$ cat config.mk
export PLATFORM = asap7
export DESIGN_NAME = sd_audio_dac
export DESIGN_NICKNAME = d
export VERILOG_FILES = /design/src/rtl/sd_audio_dac.sv
export SDC_FILE = /design/constraint.sdc
export NUM_CORES = 1
export LEC_CHECK = 0
export BUFFER_PORTS_ARGS = -buffer_cell BUFx4_ASAP7_75t_R
export CORE_AREA = 3 3 11.5 13.8
export CORNER = WC
export DETAILED_ROUTE_END_ITERATION = 6
export DIE_AREA = 0 0 14.5 16.8
export PLACE_DENSITY = 0.84
export REMOVE_ABC_BUFFERS = 1
export SLEW_MARGIN = 20
export SYNTH_ARGS = -nofsm -noshare
export SYNTH_HDL_FRONTEND = slang
export SYNTH_SLANG_ARGS = --single-unit
$ cat constraint.sdc
# times in ps, capacitances in fF
create_clock -name clk -period 1723 [get_ports clk]
set_clock_uncertainty 15 [all_clocks]
set_input_delay 258.45 -clock clk [delete_from_list [all_inputs] [get_ports clk]]
set_output_delay 258.45 -clock clk [all_outputs]
set_load 2 [all_outputs]
$ cat src/rtl/sd_audio_dac.sv
// Multi-channel sigma-delta audio DAC: double-buffered PCM frames in, one
// pulse-density bit per channel out, first- or second-order modulation.
module sd_audio_dac #(
  parameter int CHANNELS = 2,
  parameter int BITS     = 8,
  parameter int ORDER    = 1,
  parameter int SIGNED   = 0,
  parameter int RATE_DIV = 1024
) (
  input  logic                     clk,
  input  logic                     rst_n,
  input  logic                     en,
  input  logic                     mute,
  input  logic [CHANNELS*BITS-1:0] s_data,
  input  logic                     s_valid,
  output logic                     s_ready,
  output logic                     tick,
  output logic                     underrun,
  output logic [CHANNELS-1:0]      dout
);

  localparam int DW = $clog2(RATE_DIV);
  localparam logic [BITS-1:0] MID = BITS'(1) << (BITS - 1);

  logic [DW-1:0]            div_cnt_q, div_cnt_d;
  logic                     pend_full_q, pend_full_d;
  logic [CHANNELS*BITS-1:0] pend_q, pend_d;
  logic [CHANNELS*BITS-1:0] active_q, active_d;
  logic                     tick_q, tick_d;
  logic                     underrun_q, underrun_d;
  logic [CHANNELS-1:0]      dout_q, dout_d;
  logic                     tick_now;
  logic                     accept;

  // Handshake: a frame transfers on any cycle where s_valid && s_ready;
  // s_ready opens when the pending slot is empty or is being drained this cycle.
  assign tick_now = en && (div_cnt_q == DW'(RATE_DIV - 1));
  assign s_ready  = !pend_full_q || tick_now;
  assign accept   = s_valid && s_ready;

  assign tick     = tick_q;
  assign underrun = underrun_q;
  assign dout     = dout_q;

  always_comb begin
    div_cnt_d   = div_cnt_q;
    pend_d      = pend_q;
    pend_full_d = pend_full_q;
    active_d    = active_q;
    if (en) div_cnt_d = tick_now ? '0 : div_cnt_q + DW'(1);
    if (tick_now && pend_full_q) begin
      active_d    = pend_q;
      pend_full_d = 1'b0;
    end
    // An accept on the draining tick refills the slot immediately.
    if (accept) begin
      pend_d      = s_data;
      pend_full_d = 1'b1;
    end
    tick_d     = tick_now;
    underrun_d = tick_now && !pend_full_q;
  end

  always_ff @(posedge clk) begin
    if (!rst_n) begin
      div_cnt_q   <= '0;
      pend_full_q <= 1'b0;
      pend_q      <= '0;
      active_q    <= '0;
      tick_q      <= 1'b0;
      underrun_q  <= 1'b0;
      dout_q      <= '0;
    end else begin
      div_cnt_q   <= div_cnt_d;
      pend_full_q <= pend_full_d;
      pend_q      <= pend_d;
      active_q    <= active_d;
      tick_q      <= tick_d;
      underrun_q  <= underrun_d;
      dout_q      <= dout_d;
    end
  end

  for (genvar k = 0; k < CHANNELS; k++) begin : g_ch
    logic [BITS-1:0] x, u;
    assign x = active_q[k*BITS +: BITS];
    assign u = mute ? MID : ((SIGNED != 0) ? (x ^ MID) : x);

    if (ORDER == 2) begin : g_o2
      localparam int EW = BITS + 3;
      localparam logic signed [EW-1:0] HALF     = EW'(2 ** (BITS - 1));
      localparam logic signed [EW-1:0] NEG_HALF = -HALF;
      localparam logic signed [EW-1:0] FULL     = EW'(2 ** BITS);

      logic signed [EW-1:0] e1_q, e1_d, e2_q, e2_d, w, e;
      logic                 d;

      always_comb begin
        w = $signed({3'b000, u}) + (e1_q <<< 1) - e2_q;
        d = (w >= HALF);
        e = d ? (w - FULL) : w;
        if (e > HALF) e = HALF;
        else if (e < NEG_HALF) e = NEG_HALF;
        e1_d = en ? e : '0;
        e2_d = en ? e1_q : '0;
      end

      always_ff @(posedge clk) begin
        if (!rst_n) begin
          e1_q <= '0;
          e2_q <= '0;
        end else begin
          e1_q <= e1_d;
          e2_q <= e2_d;
        end
      end

      assign dout_d[k] = en && d;
    end else begin : g_o1
      // Any ORDER other than 2 builds the first-order loop; only 1 and 2 are legal.
      // The carry of the BITS+1 sum is the output bit, so only the low bits are kept.
      logic [BITS-1:0] acc_q, acc_d;
      logic [BITS:0]   sum;

      assign sum   = {1'b0, acc_q} + {1'b0, u};
      assign acc_d = en ? sum[BITS-1:0] : '0;

      always_ff @(posedge clk) begin
        if (!rst_n) acc_q <= '0;
        else        acc_q <= acc_d;
      end

      assign dout_d[k] = en && sum[BITS];
    end
  end

endmodule
Word-level counts from Yosys, hierarchy flattened. Index checks and enable logic that the tools add are counted.

Flip-flop bits (word level): 63. Input port bits: 21. Output and inout port bits: 5.

Add/sub/neg operators: 3. Equal/unequal tests: 1. Multiplexer cells: 5. Reduce and logical (&&, ||, !) cells: 10.

Operators with widths (count): $add 8x8->9 (2); $mux 8 (2); $add 10x1->10 const B (1); $eq 10x10->1 const B (1); $mux 10 (1); $logic_and 1x1->1 (6); $mux 1 (2); $reduce_and 2->1 (1); $reduce_bool 2->1 (1); $logic_not 1->1 (1); $logic_or 1x1->1 (1).

Depth between registers and ports, before layout.
Depth in word-level cells: 5. Depth in mapped cells: 13.

Worst setup path before layout. No wires, ideal clock.

Path kind: input-to-reg. From: input port mute. To: register dout_q[1] (netlist: dout[1]). Setup time: 29.9 ps. Data arrival time: 870.8 ps. Slack: 807.3 ps. Stages: 13. Cells stage by stage: BUFx2 -> BUFx2 -> BUFx2 -> BUFx2 -> OR3x1 -> FAx1 -> INVx1 -> OR4x1 -> MAJx2 -> OA211x2 -> OR4x1 -> AND3x1 -> AOI21x1.

Cells in the longest elaborated chain, start to end: 3.

RTL lines: start: declaration (RTL line 13) `input logic mute,`; $mux 8 (RTL line 87) `assign u = mute ? MID : ((SIGNED != 0) ? (x ^ MID) : x);`; $add 8x8->9 (RTL line 125) `assign sum = {1'b0, acc_q} + {1'b0, u};`; $logic_and 1x1->1 (RTL line 133) `assign dout_d[k] = en && sum[BITS];`; end signal: assignment (RTL line 80) `dout_q <= dout_d;`; end: declaration (RTL line 31) `logic [CHANNELS-1:0] dout_q, dout_d;`.

Every way passes these cells. A chain may end at the register's enable or synchronous reset.

Worst setup path in the final report.
From: input port en. To: output port s_ready.

Cells in the longest elaborated chain, start to end: 2.

RTL lines: start: declaration (RTL line 12) `input logic en,`; $logic_and 1x1->1 (RTL line 37) `assign tick_now = en && (div_cnt_q == DW'(RATE_DIV - 1));`; $logic_or 1x1->1 (RTL line 38) `assign s_ready = !pend_full_q || tick_now;`; end: declaration (RTL line 16) `output logic s_ready,`.

Every way passes these cells.

==> impl_metrics.py <==
metrics = {
    "outcome": {
        "status": "complete, no violations",
    },
    "critical_path": {
        "crit_type": "in2out",
        "cp-startpoint": "en",
        "r2r-start": "div_cnt_q[3]",
        "r2r-end": "pend_q[12]",
        "critical-path-max-stage-delay_ps": 83,
        "reg2regPathDepth": 8,
        "crit_path_end_kind": "output port",
        "endpoint": "s_ready",
        "regToRegSetupSlack_ps": 1093,
        "crit_path_top_delay_cell": "OR4x1",
        "cp_max_fo": 9,
        "crit_chain": "BUFx4, INVx2, OR5x1, OR4x1, NOR2x1, NOR2x1, INVx1, BUFx4",
        "cp-start-kind": "primary input",
        "required_ps": 1450,
        "arrival_ps": 618,
    },
    "place": {
        "place_area_um2": 49.4,
        "hpwlAfterDp_um": 510,
        "port_buffers": 25,
        "place.gp.congestion": 0.526,
    },
    "timing": {
        "hold_violations": 0,
        "setup_tns_ps": 0,
        "fmax_mhz": 1120,
        "rsz0062_at_grt": "no",
        "worstMarginPinSlew_ps": 219,
        "slew_viol_final": 0,
        "min_period_ps": 891,
        "fin_crit_sh": 0.517,
        "relSlewSlack": 0.316,
        "finalSetupViolCount": 0,
    },
    "clock_network": {
        "cts_setup_buffers": 0,
        "cts_buffer_depth": 2,
        "clk_latency_ps": 95,
        "clk_pin_slew_ps": 47,
        "cts_resized": 0,
        "cts_root_buf": "BUFx2",
        "htreeDepth": 3,
        "cts_sinks": 63,
        "holdBufCountCts": 0,
        "cts_buffers": 9,
        "cts_tree": "done",
    },
    "global_routing": {
        "first_global_vias": 2784,
        "grt_use_m2": 0.0747,
        "grt_max_degree": 53,
        "overflow": 0,
        "grtUsagem4": 0.0129,
        "grt.busiest_layer": "M2",
        "grt_pass1_wl_um": 1220,
        "grt_usage": 0.0374,
        "grt_use_m3": 0.0712,
    },
    "layout": {
        "diodes": 0,
        "post-route-util": 0.576,
        "nets": 385,
        "final_cell_area_um2": 51.1,
        "areaGrowthSynthToFinish_pct": 5.01,
        "drive_above_1_share": 0.414,
    },
    "pwr": {
        "ir_worst_vdd_uv": 507,
        "p_leak_nw": 641,
        "powerDensity_nw_per_um2": 1290,
    },
    "synthesis": {
        "yosysWarnings": 1,
        "ys_types": 31,
        "yosysMostFrequentCell": "DFFHQNx1",
        "synth_commonest_cells": "DFFHQNx1, NAND2x1, OA211x2",
        "synth_area_leaders": "DFFHQNx1, OA211x2, NAND2x1, XNOR2x2, BUFx3",
        "post_synth_inst_count": 375,
        "synth_top_area_frac": 0.378,
        "avgSynthCellArea_um2": 0.130,
        "synth_seq_cells": 63,
        "syn_area_um2": 48.7,
        "ys_async_sr_fraction": 0,
        "synthFlopType": "DFFHQNx1",
        "seq_area_frac_synth": 0.378,
        "synth_top_cell_by_area": "DFFHQNx1",
    },
    "min_path": {
        "hold_path_class": "reg2reg",
    },
    "floorplan": {
        "core_um2": 88.7,
        "dieArea_um2": 244,
        "num_rows": 39,
        "die_x_um": 14.5,
        "start_util": 0.548,
        "fp.dieH_um": 16.8,
        "ios": 26,
    },
    "drt": {
        "drt_iter0_drc": 94,
        "wirelength_um": 724,
        "drt-vias-per-instance": 6.51,
        "ant_nets": 0,
        "wl_per_cell_um": 1.63,
        "num_vias": 2898,
        "drt_first_pass_iters": 3,
        "drc": 0,
    },
    "run": {
        "cap_violations": 0,
    },
}
[power breakdown]
group | switching (mW) | internal [mW] | leakage [nW]
clock | 0.0118 | 0.0128 | 28.4
combinational | 0.00222 | 0.00264 | 449
sequential | 0.000791 | 0.0349 | 164
total | 0.0148 | 0.0504 | 641
[area by class of cell]
type | count | area [um2]
inverter | 28 | 1.24
sequential | 63 | 18.4
clock inverter | 1 | 0.0729
fill | 446 | 37.6
timing repair buffer | 26 | 2.62
tap | 78 | 2.27
multi-input combinational | 234 | 24.9
clock buffer | 15 | 1.63
[worst max-delay path: cells and delay by family]
| family | cells | cell delay (ps) |
|---|---|---|
| buffers and inverters | 4 | 118 |
| and+or+nand+nor | 4 | 238 |
[how the worst min path moves through the flow]
stage / slack [ps] / endpoint / cells after the start / from
floorplan: 78 / div_cnt_q[5] / 2 / div_cnt_q[5]
global placement: 82 / div_cnt_q[8] / 2 / div_cnt_q[8]
detailed placement: 82 / div_cnt_q[5] / 2 / div_cnt_q[5]
CTS: 83 / div_cnt_q[8] / 2 / div_cnt_q[8]
global route: 87 / div_cnt_q[5] / 2 / div_cnt_q[5]
finish: 83 / div_cnt_q[5] / 2 / div_cnt_q[5]
[stage by stage]
stage | setup slack (ps) | cells | hold WS (ps) | power (mW)
after floorplan | 933 | 325 | 78.3 | 0.0405
after global placement | 843 | 429 | 81.7 | 0.0426
after detailed placement | 832 | 429 | 81.7 | 0.0426
after CTS | 831 | 445 | 83.0 | 0.0662
after global routing | 819 | 445 | 87.1 | 0.0677
final | 832 | 445 | 83.2 | 0.0659
[state kept, by name (all words and copies together), names as in the netlist]
name / count
active_q: 16
div_cnt_q: 10
dout: 2
g_ch.g_o1.acc_q: 16
pend_full_q: 1
pend_q: 16
tick: 1
underrun: 1
[placed cells by master (no fill, tap or decap), types with 2 or more instances in the layout]
cell	count
DFFHQNx1	63
NAND2x1	43
OA211x2	33
INVx1	27
BUFx4	25
OR2x2	20
XNOR2x2	19
NOR2x1	16
AND3x1	15
OR3x1	13
AO21x1	13
OA21x2	13
BUFx2	13
MAJx2	8
OAI21x1	8
AND2x2	7
OR4x1	4
AOI21x1	4
XOR2x2	4
OA22x2	2
AND4x1	2
AO221x1	2
FAx1	2
[metal layers]
| layer | vias to the layer above | wire [um] |
|---|---|---|
| M3 | 89 | 353 |
| M1 | 1198 | - |
| M2 | 1579 | 278 |
| M5 | 0 | 52 |
| M6 | 0 | 0 |
| M7 | - | 0 |
| M4 | 32 | 39 |
[kinds of logic after synthesis]
logic type / count (synthesis) / share of synthesized area
AND/OR/NAND/NOR: 122 / 0.223
AO/OA/AOI/OAI: 79 / 0.182
buffers and inverters: 78 / 0.111
flip-flops: 63 / 0.378
XOR/XNOR: 23 / 0.0758
adder cells (fa/ha/maj): 10 / 0.0300
Note: power is estimated with default switching activity, not from simulation.
